**src/rtl/demux_pkg.sv**
```systemverilog
// demux_pkg: shared constants for the level-1 2-to-4 demux scheduler.
// Holds the FSM state encoding, default datapath widths and output lane indices.
package demux_pkg;

  localparam int unsigned DATA_W_DEF = 8;
  localparam int unsigned CNT_W_DEF  = 8;

  // Output lane indices; lanes 0/1 are fed from input lane 0, lanes 2/3 from input lane 1
  localparam int unsigned LANE0 = 0;
  localparam int unsigned LANE1 = 1;
  localparam int unsigned LANE2 = 2;
  localparam int unsigned LANE3 = 3;

  typedef enum logic [1:0] {
    ST_INIT   = 2'd0,
    ST_IDLE   = 2'd1,
    ST_ACTIVE = 2'd2
  } state_e;

endpackage : demux_pkg

```
**src/rtl/demux_pair_sched.sv**
```systemverilog
// demux_pair_sched: steers one input lane alternately onto two output lanes (a, b).
// Ports:
//   clk, reset_L        word clock, synchronous active-high reset
//   allow               scheduler permits accepts this cycle (not INIT, enabled)
//   valid_in, data_in   input word
//   lane_ready[1:0]     bit 0 = lane a can take a word, bit 1 = lane b
//   ready_c, acc_c      combinational ready / accept for the input lane
//   valid_out_a/b, data_out_a/b, cnt_a/b   registered output lanes and word counters
module demux_pair_sched
  import demux_pkg::*;
#(
  parameter int unsigned DATA_W = DATA_W_DEF,
  parameter int unsigned CNT_W  = CNT_W_DEF
) (
  input  logic              clk,
  input  logic              reset_L,
  input  logic              allow,
  input  logic              valid_in,
  input  logic [DATA_W-1:0] data_in,
  input  logic [1:0]        lane_ready,
  output logic              ready_c,
  output logic              acc_c,
  output logic              valid_out_a,
  output logic              valid_out_b,
  output logic [DATA_W-1:0] data_out_a,
  output logic [DATA_W-1:0] data_out_b,
  output logic [CNT_W-1:0]  cnt_a,
  output logic [CNT_W-1:0]  cnt_b
);

  // 0 -> next word goes to lane a, 1 -> lane b
  logic sel;

  // Strict alternation: a blocked destination stalls the input, never skips to the sibling
  assign ready_c = allow & lane_ready[sel];
  assign acc_c   = valid_in & ready_c;

  // Output lanes, counters and pointer; data holds when no word is delivered
  always_ff @(posedge clk) begin
    if (reset_L) begin
      sel         <= 1'b0;
      valid_out_a <= 1'b0;
      valid_out_b <= 1'b0;
      data_out_a  <= '0;
      data_out_b  <= '0;
      cnt_a       <= '0;
      cnt_b       <= '0;
    end else begin
      valid_out_a <= acc_c & ~sel;
      valid_out_b <= acc_c & sel;
      if (acc_c) begin
        sel <= ~sel;
        if (sel) begin
          data_out_b <= data_in;
          cnt_b      <= cnt_b + CNT_W'(1);
        end else begin
          data_out_a <= data_in;
          cnt_a      <= cnt_a + CNT_W'(1);
        end
      end
    end
  end

endmodule : demux_pair_sched

```
**src/rtl/demux_l1_sched.sv**
```systemverilog
// demux_l1_sched: level-1 2-to-4 demux scheduler in the clk_2f word domain.
// Input lane 0 alternates onto output lanes 0/1, input lane 1 onto lanes 2/3.
// Ports:
//   clk, reset_L                  word clock, synchronous active-high reset
//   enable                        global accept enable
//   valid_in0/1, data_in0/1       input lanes
//   lane_ready[3:0]               per-output-lane space available
//   ready_out0/1                  combinational accept indication per input lane
//   valid_out0..3, data_out0..3   registered output lanes
//   cnt_lane0..3                  words delivered per output lane (wrapping)
//   busy                          registered, high while in ACTIVE
module demux_l1_sched
  import demux_pkg::*;
#(
  parameter int unsigned DATA_W       = DATA_W_DEF,
  parameter int unsigned CNT_W        = CNT_W_DEF,
  parameter int unsigned INIT_CYCLES  = 2,
  parameter int unsigned IDLE_TIMEOUT = 4
) (
  input  logic              clk,
  input  logic              reset_L,
  input  logic              enable,
  input  logic              valid_in0,
  input  logic              valid_in1,
  input  logic [DATA_W-1:0] data_in0,
  input  logic [DATA_W-1:0] data_in1,
  input  logic [3:0]        lane_ready,
  output logic              ready_out0,
  output logic              ready_out1,
  output logic              valid_out0,
  output logic              valid_out1,
  output logic              valid_out2,
  output logic              valid_out3,
  output logic [DATA_W-1:0] data_out0,
  output logic [DATA_W-1:0] data_out1,
  output logic [DATA_W-1:0] data_out2,
  output logic [DATA_W-1:0] data_out3,
  output logic [CNT_W-1:0]  cnt_lane0,
  output logic [CNT_W-1:0]  cnt_lane1,
  output logic [CNT_W-1:0]  cnt_lane2,
  output logic [CNT_W-1:0]  cnt_lane3,
  output logic              busy
);

  localparam int unsigned INIT_W = (INIT_CYCLES > 2) ? $clog2(INIT_CYCLES) : 1;
  localparam int unsigned IDLE_W = (IDLE_TIMEOUT > 2) ? $clog2(IDLE_TIMEOUT) : 1;

  state_e            state_q, state_d;
  logic [INIT_W-1:0] init_cnt_q, init_cnt_d;
  logic [IDLE_W-1:0] idle_cnt_q, idle_cnt_d;
  logic              allow;
  logic              acc0, acc1, any_acc;

  assign allow   = (state_q != ST_INIT) & enable;
  assign any_acc = acc0 | acc1;

  // Pair 0: input lane 0 -> output lanes 0/1
  demux_pair_sched #(.DATA_W(DATA_W), .CNT_W(CNT_W)) u_pair01 (
    .clk         (clk),
    .reset_L     (reset_L),
    .allow       (allow),
    .valid_in    (valid_in0),
    .data_in     (data_in0),
    .lane_ready  (lane_ready[LANE1:LANE0]),
    .ready_c     (ready_out0),
    .acc_c       (acc0),
    .valid_out_a (valid_out0),
    .valid_out_b (valid_out1),
    .data_out_a  (data_out0),
    .data_out_b  (data_out1),
    .cnt_a       (cnt_lane0),
    .cnt_b       (cnt_lane1)
  );

  // Pair 1: input lane 1 -> output lanes 2/3
  demux_pair_sched #(.DATA_W(DATA_W), .CNT_W(CNT_W)) u_pair23 (
    .clk         (clk),
    .reset_L     (reset_L),
    .allow       (allow),
    .valid_in    (valid_in1),
    .data_in     (data_in1),
    .lane_ready  (lane_ready[LANE3:LANE2]),
    .ready_c     (ready_out1),
    .acc_c       (acc1),
    .valid_out_a (valid_out2),
    .valid_out_b (valid_out3),
    .data_out_a  (data_out2),
    .data_out_b  (data_out3),
    .cnt_a       (cnt_lane2),
    .cnt_b       (cnt_lane3)
  );

  // State, counters and busy; busy is taken from the next state so it matches state_q
  always_ff @(posedge clk) begin
    if (reset_L) begin
      state_q    <= ST_INIT;
      init_cnt_q <= '0;
      idle_cnt_q <= '0;
      busy       <= 1'b0;
    end else begin
      state_q    <= state_d;
      init_cnt_q <= init_cnt_d;
      idle_cnt_q <= idle_cnt_d;
      busy       <= (state_d == ST_ACTIVE);
    end
  end

  // Next-state: INIT for a fixed count, IDLE until traffic, ACTIVE until a quiet timeout
  always_comb begin
    state_d    = state_q;
    init_cnt_d = init_cnt_q;
    idle_cnt_d = idle_cnt_q;
    case (state_q)
      ST_INIT: begin
        if (init_cnt_q == INIT_W'(INIT_CYCLES - 1)) begin
          state_d    = ST_IDLE;
          init_cnt_d = '0;
        end else begin
          init_cnt_d = init_cnt_q + INIT_W'(1);
        end
      end
      ST_IDLE: begin
        if (any_acc) begin
          state_d    = ST_ACTIVE;
          idle_cnt_d = '0;
        end
      end
      ST_ACTIVE: begin
        if (any_acc) begin
          idle_cnt_d = '0;
        end else if (idle_cnt_q == IDLE_W'(IDLE_TIMEOUT - 1)) begin
          state_d    = ST_IDLE;
          idle_cnt_d = '0;
        end else begin
          idle_cnt_d = idle_cnt_q + IDLE_W'(1);
        end
      end
      default: begin
        state_d    = ST_INIT;
        init_cnt_d = '0;
        idle_cnt_d = '0;
      end
    endcase
  end

endmodule : demux_l1_sched

```
**config.mk**
```make
export PLATFORM = ihp-sg13g2
export DESIGN_NAME = demux_l1_sched
export DESIGN_NICKNAME = d
export VERILOG_FILES = /design/src/rtl/demux_pkg.sv /design/src/rtl/demux_pair_sched.sv /design/src/rtl/demux_l1_sched.sv
export SDC_FILE = /design/constraint.sdc
export NUM_CORES = 1
export LEC_CHECK = 0
export ABC_CLOCK_PERIOD_IN_PS = 3100
export BUFFER_PORTS_ARGS = -buffer_cell sg13g2_buf_2
export CAP_MARGIN = 0
export CORE_UTILIZATION = 58
export DETAILED_ROUTE_END_ITERATION = 16
export GPL_ROUTABILITY_DRIVEN = 0
export PLACE_DENSITY = 0.84
export SLEW_MARGIN = 20
export SYNTH_ARGS = -nofsm -noshare
export SYNTH_HDL_FRONTEND = slang
export SYNTH_SLANG_ARGS = --single-unit
```
**constraint.sdc**
```tcl
create_clock -name clk -period 3.1 [get_ports clk]
set_input_delay 0.62 -clock clk [delete_from_list [all_inputs] [get_ports clk]]
set_output_delay 0.62 -clock clk [all_outputs]
set_load 0.02 [all_outputs]
```
* Word-level counts from Yosys, hierarchy flattened
Index checks and enable logic that the tools add are counted.
** Word-level totals
- Register bits after elaboration :: 76
- Bits of input ports :: 25
- Output and inout bits :: 71
- Word-level logic and storage cells :: 67
** Cells by class
- Add/sub/neg operators :: 6
- Order comparisons :: 2
- Equality and inequality tests :: 5
- Multiplexer cells :: 15
- Bitwise gates (word level) :: 13
- Reductions and logical operators :: 8
** Operators by type and width (number)
- adder 8 x 1 -> 8 bit (second input constant) :: 4
- 2-to-1 mux 2 bit :: 7
- one-hot mux 2 bit (3 select lines) :: 2
- AND reduction 2 bit :: 5
- AND 1 bit :: 9
- equality test 2 bit (second input constant) :: 3
- 2-to-1 mux 1 bit :: 5
- < comparator 1 x 2 -> 1 bit (second input constant) :: 2
- NOT 1 bit :: 3
- adder 2 x 1 -> 2 bit (second input constant) :: 1
- equality test 2 x 1 -> 1 bit (second input constant) :: 1
- zero test 2 bit :: 1
- != test 2 bit (second input constant) :: 1
- one-hot mux 1 bit (2 select lines) :: 1
- nonzero test 2 bit :: 1
- OR reduction 2 bit :: 1
- adder 1 bit (second input constant) :: 1
- bitwise OR 1 bit :: 1

* Longest topological paths before layout
Gate-level depths: netlist (run 1).
- Word-level depth :: 8
- Mapped depth :: 7
- Mapped depth without buffers :: 4

* Hierarchy
A second synthesis (run 1) with hierarchy kept.
** Unflattened totals
- Cells, all modules :: 361
- Area, all modules :: 6281.5 µm²
** By module, submodules not included
- demux_pair_sched :: times used 2, cells an instance 163, area each 2872.2 µm², sequential area each 1714.6 µm²
- demux_l1_sched :: times used 1, cells an instance 35, area each 537.1 µm², sequential area each 244.9 µm²

* Worst setup path before layout (run 1)
No wires, ideal clock.
- Path type :: input -> output
- Start point :: input port lane_ready[0]
- End point :: output port ready_out0
- Data arrival time :: 0.931 ns
- Required time :: 2.480 ns
- Slack :: 1.549 ns
- Cell stages on the path :: 2
- Buffers on the path :: 0
- Cells stage by stage :: mux2_1 nor2b_1
** On the way
- Cells in the longest elaborated chain, start to end :: 3
** RTL lines
- start: declaration :: line demux_l1_sched.sv:27 : input logic [3:0] lane_ready,
- 2-to-1 mux 1 bit (not written as such) (2 in series) :: line demux_pair_sched.sv:35 : assign ready_c = allow & lane_ready[sel];
- AND 1 bit :: line demux_pair_sched.sv:35
- end: declaration :: line demux_l1_sched.sv:28 : output logic ready_out0,
No other way between the ends. The select of a mux whose other input is x is not followed.

* Final worst setup path (run 1)
- Start point :: input port lane_ready[1]
- End point :: output port ready_out0
Same word-level chain as after synthesis.

==> results.txt, run 1 <==
I/O Buffers = 95
Antenna diodes = 0
dpl ws = 1.16 ns
Final Core Density = 77.1%
Clock Latency Late Sink = 0.33 ns
Reg-to-Reg Start = busy
TritonCTS clock tree = done
share of cells above drive strength 1 = 20.4%
Post-CTS Setup Bufs = 0
DRC = 0
Final setup violation count = 0
pins over their fanout limit = 1
total track usage = 9.15%
fin crit period = 1.77 ns
Root Driver = buf_4
Hold Startpoint = init_cnt_q
max-cap viol count = 0
Hold Vio Cnt, Final = 0
worst r2r dst = u_pair01.cnt_a[1]
Rel. slew slack = 84.3%
most common cell in the netlist = nand2_1
vias per cell = 5.40
library cells used by synthesis = 29
classification of the worst setup path = input port to output port
Taps Inserted = 0
Synth Instances = 380
RSZ-0062 raised after global routing = no
CP endpoint kind = output port
Synth area leader = dfrbpq_1
Post-synth top cells = nand2_1, dfrbpq_1, a21oi_1
H-Tree Depth = 4
Synth Warn # = 1
initial antenna violation count = 0
Post-CTS Hold Buffers = 0
deepest clock path buffer count = 2
largest net degree at the start of global routing = 17
CORE AREA = 10800 sq um
Rows = 27
CTS Sinks = 75
fin nets = 596
r2r setup slk = 1.41 ns
Post-DP HPWL = 10300 microns
Seq/Total Area, Yosys = 56.4%
CP Max Fanout = 3
Overflow after GRT = 0
startpoint types = input port
synthesized cell area = 6520 sq um
status = complete, but fails checks
final setup skew = 0.00348 ns
R2R cell count = 7
Worst EP required = 2.48 ns
hold endpoint = init_cnt_q
Die Span Y = 141 microns
Synth area leaders = dfrbpq_1, nand2_1, a21oi_1, mux2_1, nor2_1
Critical Path AT = 1.15 ns
number of DRC markers in iteration 0 = 242
Slew Viols, Final = 0
vias = 3101
ys flop type = dfrbpq_1
failing checks = max-fanout violations
final worst slack = 1.33 ns
first-pass GRT wire length = 20500 microns
leakage = 199 nW
Peak VDD IR = 4.25 mV
synthesized flop and latch total = 75
Initial Utilization = 60.5%
Fin Setup TNS = 0 ns
Boundary Pins = 96
total wire length = 13000 microns
Inserted Clock Buffers = 17
Final Cycle Share = 57.0%
Avg WL per Cell = 22.7 microns
pwr/cell area = 249 nW/um^2
router iterations before antenna repair = 4
WHS Path Cells = 1
Die Width = 141 microns
die area = 19900 sq um
Syn Area/Cell = 17.1 sq um
register clock-pin slew on the reported worst setup and hold paths = 0.03 ns
# fillers = 479
number of nets with antenna violations after routing = 0
area occupied by registers = 3670 sq um
actual slew at the worst max-slew pin = 0.394 ns
post-synth top area share = 56.4%
Multi-input gate area = 2530 sq um
Layout area overhead = 27.5%
worst hold path class = flop to flop
maximum clock rate = 566 MHz
post-cts gate resize count = 0
vias in the first global route = 3153
worst hold slack = 0.278 ns
==> stage by stage <==
stage	instances	total power (W)	area [sq um]
floorplan	454	0.00141	7050
global placement	552	0.00144	7890
detailed placement	552	0.00144	7890
CTS	574	0.00208	8310
global route	574	0.00213	8310
finish	574	0.00207	8310
==> sequential cells by signal, indices dropped and copies added (netlist names), 2 cells and up <==
register             flops
u_pair01.data_out_a      8
u_pair01.cnt_b           8
u_pair23.data_out_a      8
u_pair01.cnt_a           8
u_pair23.data_out_b      8
u_pair23.cnt_a           8
idle_cnt_q               2
u_pair01.data_out_b      8
u_pair23.cnt_b           8
==> layout make-up <==
type	count	share of cell area, %
Sequential cell	75	44.2
Multi-Input combinational cell	264	30.4
Timing Repair Buffer	121	12.6
Tie cell	75	6.55
Clock buffer	17	4.72
Inverter	17	1.11
Clock inverter	5	0.328
==> metal layers <==
layer	global-route usage, %	routed length (microns)	up-vias
Metal5	0	12	-
Metal1	-	-	1655
Metal3	13.0	5260	58
Metal2	24.8	7430	1386
Metal4	0.164	318	2
==> cells by family after synthesis <==
group                     after synthesis  share of synthesized area (%)
buffers and inverters                  40                           4.73
xor gates and xnor gates                4                          0.891
other                                   1                          0.111
and+or+nand+nor                       172                           23.4
DFF                                    75                           56.4
muxes                                  14                           3.90
AOI/OAI and AO/OA                      74                           10.6
==> layout by cell type (no fill, tap or decap), drive strengths merged <==
cell,instances
buf,138
nand2,77
dfrbpq,75
tiehi,75
a21oi,52
nor2,27
inv,22
o21ai,18
mux2,14
nor2b,12
nor3,11
nand4,9
nand3b,8
or3,8
nand3,6
nor4,5
and4,4
xnor2,4
and2,2
a221oi,2
or2,2
and3,1
a21o,1
a22oi,1
==> power breakdown <==
group | internal (W) | switching (W)
logic | 0.0000315 | 0.0000610
registers | 0.00133 | 0.00000815
clock network | 0.000393 | 0.000248
total | 0.00175 | 0.000317
==> critical path, stage by stage <==
cell	delay (ns)
buf_2	0.07
mux2_1	0.12
nor2b_1	0.19
buf_2	0.15
==> worst max-delay path by stage <==
stage,from,end,slack [ns],cells past startpoint
4_1_cts,lane_ready[0],ready_out0,1.33,4
5_1_grt,lane_ready[0],ready_out0,1.28,4
2_1_floorplan,lane_ready[0],ready_out0,1.55,2
6_report,lane_ready[1],ready_out0,1.33,4
3_5_place_dp,valid_in0,u_pair01.cnt_a[1],1.16,7
3_3_place_gp,valid_in0,u_pair01.cnt_a[1],1.24,7
Note: power is estimated with default switching activity, not from simulation.
==> run 2, diff against run 1 <==
--- a/config.mk
+++ b/config.mk
@@ -5,13 +5,14 @@
 export SDC_FILE = /design/constraint.sdc
 export NUM_CORES = 1
 export LEC_CHECK = 0
-export ABC_CLOCK_PERIOD_IN_PS = 3100
+export ABC_AREA = 1
+export ABC_CLOCK_PERIOD_IN_PS = 1800
 export BUFFER_PORTS_ARGS = -buffer_cell sg13g2_buf_2
 export CAP_MARGIN = 0
-export CORE_UTILIZATION = 58
+export CORE_UTILIZATION = 53
 export DETAILED_ROUTE_END_ITERATION = 16
 export GPL_ROUTABILITY_DRIVEN = 0
-export PLACE_DENSITY = 0.84
+export PLACE_DENSITY = 0.79
 export SLEW_MARGIN = 20
 export SYNTH_ARGS = -nofsm -noshare
 export SYNTH_HDL_FRONTEND = slang
==> constraint.sdc (replaced) <==
create_clock -name clk -period 1.8 [get_ports clk]
set_input_delay 0.36 -clock clk [delete_from_list [all_inputs] [get_ports clk]]
set_output_delay 0.36 -clock clk [all_outputs]
set_load 0.02 [all_outputs]
==> results.txt, run 2 <==
status = complete, but fails checks
failing checks = max-fanout violations
pwr/cell area = 447 nW/um^2
Taps Inserted = 0
Syn Area/Cell = 16.8 sq um
H-Tree Depth = 4
maximum clock rate = 702 MHz
Synth area leaders = dfrbpq_1, a21oi_1, nand2_1, o21ai_1, nor2_1
Worst EP required = 2.00 ns
post-cts gate resize count = 0
ys flop type = dfrbpq_1
Post-DP HPWL = 9540 microns
number of nets with antenna violations after routing = 0
Initial Utilization = 55.7%
Metal4 wire len = 327 microns
actual slew at the worst max-slew pin = 0.200 ns
first-pass GRT wire length = 18300 microns
Final Cycle Share = 79.1%
Fin Setup TNS = 0 ns
fin nets = 585
Die Width = 142 microns
WP buf/inv = 2
Critical Path AT = 1.62 ns
Rel. slew slack = 92.0%
deepest clock path buffer count = 2
startpoint types = flop
final setup skew = 0.00258 ns
slowest cell delay on critical path = 0.25 ns
total wire length = 11800 microns
most common cell in the netlist = dfrbpq_1
CP Max Fanout = 8
library cells used by synthesis = 21
CTS Sinks = 75
synthesized flop and latch total = 75
I/O Buffers = 95
Post-CTS Setup Bufs = 0
Hold Vio Cnt, Final = 0
most frequent cells in the layout = buf_2, dfrbpq_1, tiehi
Final Core Density = 72.7%
classification of the worst setup path = flop to flop
Metal3 Wirelength = 4940 microns
vias in the first global route = 2865
router iterations before antenna repair = 4
r2r setup slk = 0.38 ns
vias per cell = 5.02
Metal2 Wirelength = 6480 microns
Rows = 27
Inserted Clock Buffers = 17
fin crit period = 1.42 ns
Avg WL per Cell = 20.9 microns
Boundary Pins = 96
TritonCTS clock tree = done
post-synth top area share = 60.7%
worst hold path class = input port to flop
initial antenna violation count = 0
pins over their fanout limit = 1
Final setup violation count = 0
Synth area leader = dfrbpq_1
Die Span Y = 142 microns
Synth Instances = 361
worst hold slack = 0.167 ns
Antenna diodes = 0
Layout area overhead = 30.5%
vias = 2826
CP endpoint kind = flop
worst-path cell chain = nor2_2, nor2b_2, nand3_1, nor2_2, buf_2, buf_1, o21ai_1, a21oi_1
CP most frequent cell = nor2_2
Peak VDD IR = 5.79 mV
RSZ-0062 raised after global routing = no
Post-synth top cells = dfrbpq_1, a21oi_1, nand2_1
leading cell type in the layout, fill and taps excluded = buf_2
number of DRC markers in iteration 0 = 222
Synth Warn # = 1
Slew Viols, Final = 0
register clock-pin slew on the reported worst setup and hold paths = 0.03 ns
Overflow after GRT = 0
share of cells above drive strength 1 = 22.4%
synthesized cell area = 6060 sq um
total track usage = 8.21%
Slowest-stage cell, CP = dfrbpq_1
max-cap viol count = 0
Seq/Total Area, Yosys = 60.7%
Worst path top cell family by delay = simple AND/OR/NAND/NOR gates
DRC = 0
Root Driver = buf_4
die area = 20100 sq um
Post-CTS Hold Buffers = 0
Clock Latency Late Sink = 0.33 ns
leakage = 222 nW
CORE AREA = 10900 sq um
largest net degree at the start of global routing = 17
## run 2: cell count changes in the layout (fill, tap and decap cells not counted), moves of 7 or more
cell      change
nand2_1      -23
inv_1        +20
o21ai_1      +16
mux2_1       -14
nand2b_1     +10
or3_1         -8
nand3b_1      -7
## run 2: final timing paths
check,from,endpoint,cells after the start
min,reset_L,u_pair23.valid_out_b,2
max,busy,u_pair23.data_out_a[5],8
min reg2reg,init_cnt_q,init_cnt_q,1
max reg2reg,busy,u_pair23.data_out_a[5],8
## run 2: worst register-to-register path, stage by stage, from the launching register on
cell and delay [ns]:
dfrbpq_1 0.25, nor2_2 0.09, nor2b_2 0.08, nand3_1 0.19, nor2_2 0.20, buf_2 0.18
buf_1 0.15, o21ai_1 0.08, a21oi_1 0.08
## run 2: through the flow
step	std cells	cell area [sq um]	total power (W)	setup slack [ns]
2_1_floorplan	435	6590	0.00240	0.586
3_3_place_gp	541	7490	0.00245	0.305
3_5_place_dp	541	7490	0.00245	0.261
4_1_cts	563	7910	0.00356	0.376
5_1_grt	563	7910	0.00364	0.213
6_report	563	7910	0.00353	0.376
## run 2: cell families after synthesis
group                     synth area share, %
AOI/OAI and AO/OA                        13.3
and+or+nand+nor                          19.0
other                                   0.120
buffers and inverters                    6.68
DFF                                      60.7
xor gates and xnor gates                0.240
## run 2: cell type report
type                            instances  area, sq um
Multi-Input combinational cell        230         1970
Inverter                               39          216
Clock buffer                           17          392
Fill cell                             540         2970
Sequential cell                        75         3670
Tie cell                               75          544
Clock inverter                          5         27.2
Timing Repair Buffer                  122         1080
## run 2: power by group
| part | switching, W | total (W) | internal, W |
|---|---|---|---|
| logic | 0.0000873 | 0.000136 | 0.0000486 |
| clock network | 0.000426 | 0.00110 | 0.000677 |
| registers | 0.0000105 | 0.00230 | 0.00229 |
| total | 0.000524 | 0.00353 | 0.00301 |
## run 2: routing by layer
layer | GRT usage, % | share of wire [%] | vias up
Metal1 | - | - | 1555
Metal2 | 21.7 | 55 | 1220
Metal3 | 12.1 | 42 | 51
Metal4 | 0.162 | 2.8 | 0
Metal5 | 0 | 0 | -
==> run 3, diff against run 2 <==
--- a/config.mk
+++ b/config.mk
@@ -6,13 +6,13 @@
 export NUM_CORES = 1
 export LEC_CHECK = 0
 export ABC_AREA = 1
-export ABC_CLOCK_PERIOD_IN_PS = 1800
+export ABC_CLOCK_PERIOD_IN_PS = 1200
 export BUFFER_PORTS_ARGS = -buffer_cell sg13g2_buf_2
 export CAP_MARGIN = 0
-export CORE_UTILIZATION = 53
+export CORE_UTILIZATION = 48
 export DETAILED_ROUTE_END_ITERATION = 16
 export GPL_ROUTABILITY_DRIVEN = 0
-export PLACE_DENSITY = 0.79
+export PLACE_DENSITY = 0.75
 export SLEW_MARGIN = 20
 export SYNTH_ARGS = -nofsm -noshare
 export SYNTH_HDL_FRONTEND = slang
==> constraint.sdc (replaced) <==
create_clock -name clk -period 1.2 [get_ports clk]
set_input_delay 0.24 -clock clk [delete_from_list [all_inputs] [get_ports clk]]
set_output_delay 0.24 -clock clk [all_outputs]
set_load 0.02 [all_outputs]
==> results.txt, run 3 (synthesized netlist as in run 2, its figures left out) <==
Post-DP HPWL = 9450 microns
Peak VDD IR = 5.46 mV
share of cells above drive strength 1 = 29.1%
die area = 21700 sq um
Slowest-stage cell, CP = dfrbpq_2
Die Width = 147 microns
initial antenna violation count = 0
Die Span Y = 147 microns
number of DRC markers in iteration 0 = 164
maximum clock rate = 826 MHz
CTS Sinks = 75
Worst Setup EP = u_pair01.cnt_a[1]
actual slew at the worst max-slew pin = 0.188 ns
CORE AREA = 12300 sq um
vias per cell = 4.98
area occupied by registers = 3680 sq um
worst hold path class = input port to flop
fin nets = 614
Initial Utilization = 49.4%
total track usage = 7.76%
CP Max Fanout = 5
Worst EP required = 1.40 ns
max-cap viol count = 0
Boundary Pins = 96
total wire length = 12100 microns
Multi-input gate area = 2060 sq um
crit path from = u_pair01.sel
Antenna diodes = 0
failing checks = max-fanout violations, negative setup slack
worst-path cell chain = inv_4, nand2_2, nand2_2, nand3_1, buf_2, nor2_2, buf_8, inv_2, nor2b_2, nor2_2, nor3_2
# fillers = 626
Final Cycle Share = 101%
fin crit period = 1.21 ns
startpoint types = flop
classification of the worst setup path = flop to flop
final worst slack = -0.0114 ns
CP endpoint kind = flop
dpl ws = -0.138 ns
Clock Latency Late Sink = 0.33 ns
H-Tree Depth = 4
Root Driver = buf_4
deepest clock path buffer count = 2
RSZ-0062 raised after global routing = yes
Inserted Clock Buffers = 17
vias = 2951
status = complete, but fails checks
Critical Path AT = 1.41 ns
Taps Inserted = 0
final setup skew = 0.00312 ns
Slew Viols, Final = 0
register clock-pin slew on the reported worst setup and hold paths = 0.03 ns
pins over their fanout limit = 1
worst r2r dst = u_pair01.cnt_a[1]
first-pass GRT wire length = 19000 microns
WHS Path Cells = 3
leakage = 286 nW
Rel. slew slack = 92.5%
R2R cell count = 11
dpl cell area = 7710 sq um
r2r setup slk = -0.01 ns
Post-CTS Hold Buffers = 0
Final setup violation count = 1
TritonCTS clock tree = done
number of nets with antenna violations after routing = 0
leading cell type in the layout, fill and taps excluded = buf_2
most frequent cells in the layout = buf_2, tiehi, dfrbpq_1
slowest cell delay on critical path = 0.21 ns
router iterations before antenna repair = 4
Overflow after GRT = 0
vias in the first global route = 3069
Reg-to-Reg Start = u_pair01.sel
largest net degree at the start of global routing = 17
DRC = 0
Hold Vio Cnt, Final = 0
pwr/cell area = 631 nW/um^2
Avg WL per Cell = 20.4 microns
fin area = 8500 sq um
Rows = 29
I/O Buffers = 95
Layout area overhead = 40.3%
run 3: per-stage QoR:
stage	setup TNS, ns	utilization [%]	hold slack (ns)	std cells	power, W
floorplan	0	-	0.263	435	0.00361
global placement	-1.40	62.9	0.276	556	0.00369
detailed placement	-3.47	62.9	0.282	556	0.00369
CTS	-0.0219	67.1	0.0776	587	0.00537
global route	-1.24	69.3	0.0647	592	0.00554
finish	-0.0114	69.3	0.0865	592	0.00536
run 3: where the power goes:
part	switching, W	internal [W]	total [W]
logic	0.000143	0.000105	0.000248
clock network	0.000654	0.00102	0.00167
registers	0.0000152	0.00343	0.00344
run 3: what timing repair did:
action,4_1_cts,5_1_grt
endpoints found under the setup margin,39,61
gates resized for setup,1,41
gates cloned,0,0
pin swaps,2,10
setup buffers,9,7
run 3: worst min path at each step:
stage	start	to	slack (ns)
after floorplan	init_cnt_q	init_cnt_q	0.26
after global placement	init_cnt_q	init_cnt_q	0.28
after detailed placement	init_cnt_q	init_cnt_q	0.28
after CTS	data_in0[6]	u_pair01.data_out_a[6]	0.08
after global routing	data_in0[6]	u_pair01.data_out_a[6]	0.06
final	data_in0[6]	u_pair01.data_out_a[6]	0.09
run 3: worst max-delay path: cells and delay by family, from the launching register on:
family        cells  cell delay (ns)
flops             1             0.21
buf+inv           4             0.33
simple gates      7             0.54
run 3: per-layer routing:
layer | vias up | wire length [microns] | track usage, %
Metal4 | 0 | 194 | 0
Metal1 | 1610 | - | -
Metal3 | 57 | 4880 | 11.4
Metal2 | 1284 | 7020 | 20.8
Metal5 | - | 0 | 0
run 3: final cells by class:
| class | instances | area share [%] |
|---|---|---|
| sequential | 75 | 43.3 |
| multi-input combinational | 230 | 24.2 |
| timing repair buffer | 151 | 18.5 |
| tie | 75 | 6.41 |
| clock buffer | 17 | 4.61 |
| inverter | 39 | 2.61 |
| clock inverter | 5 | 0.320 |
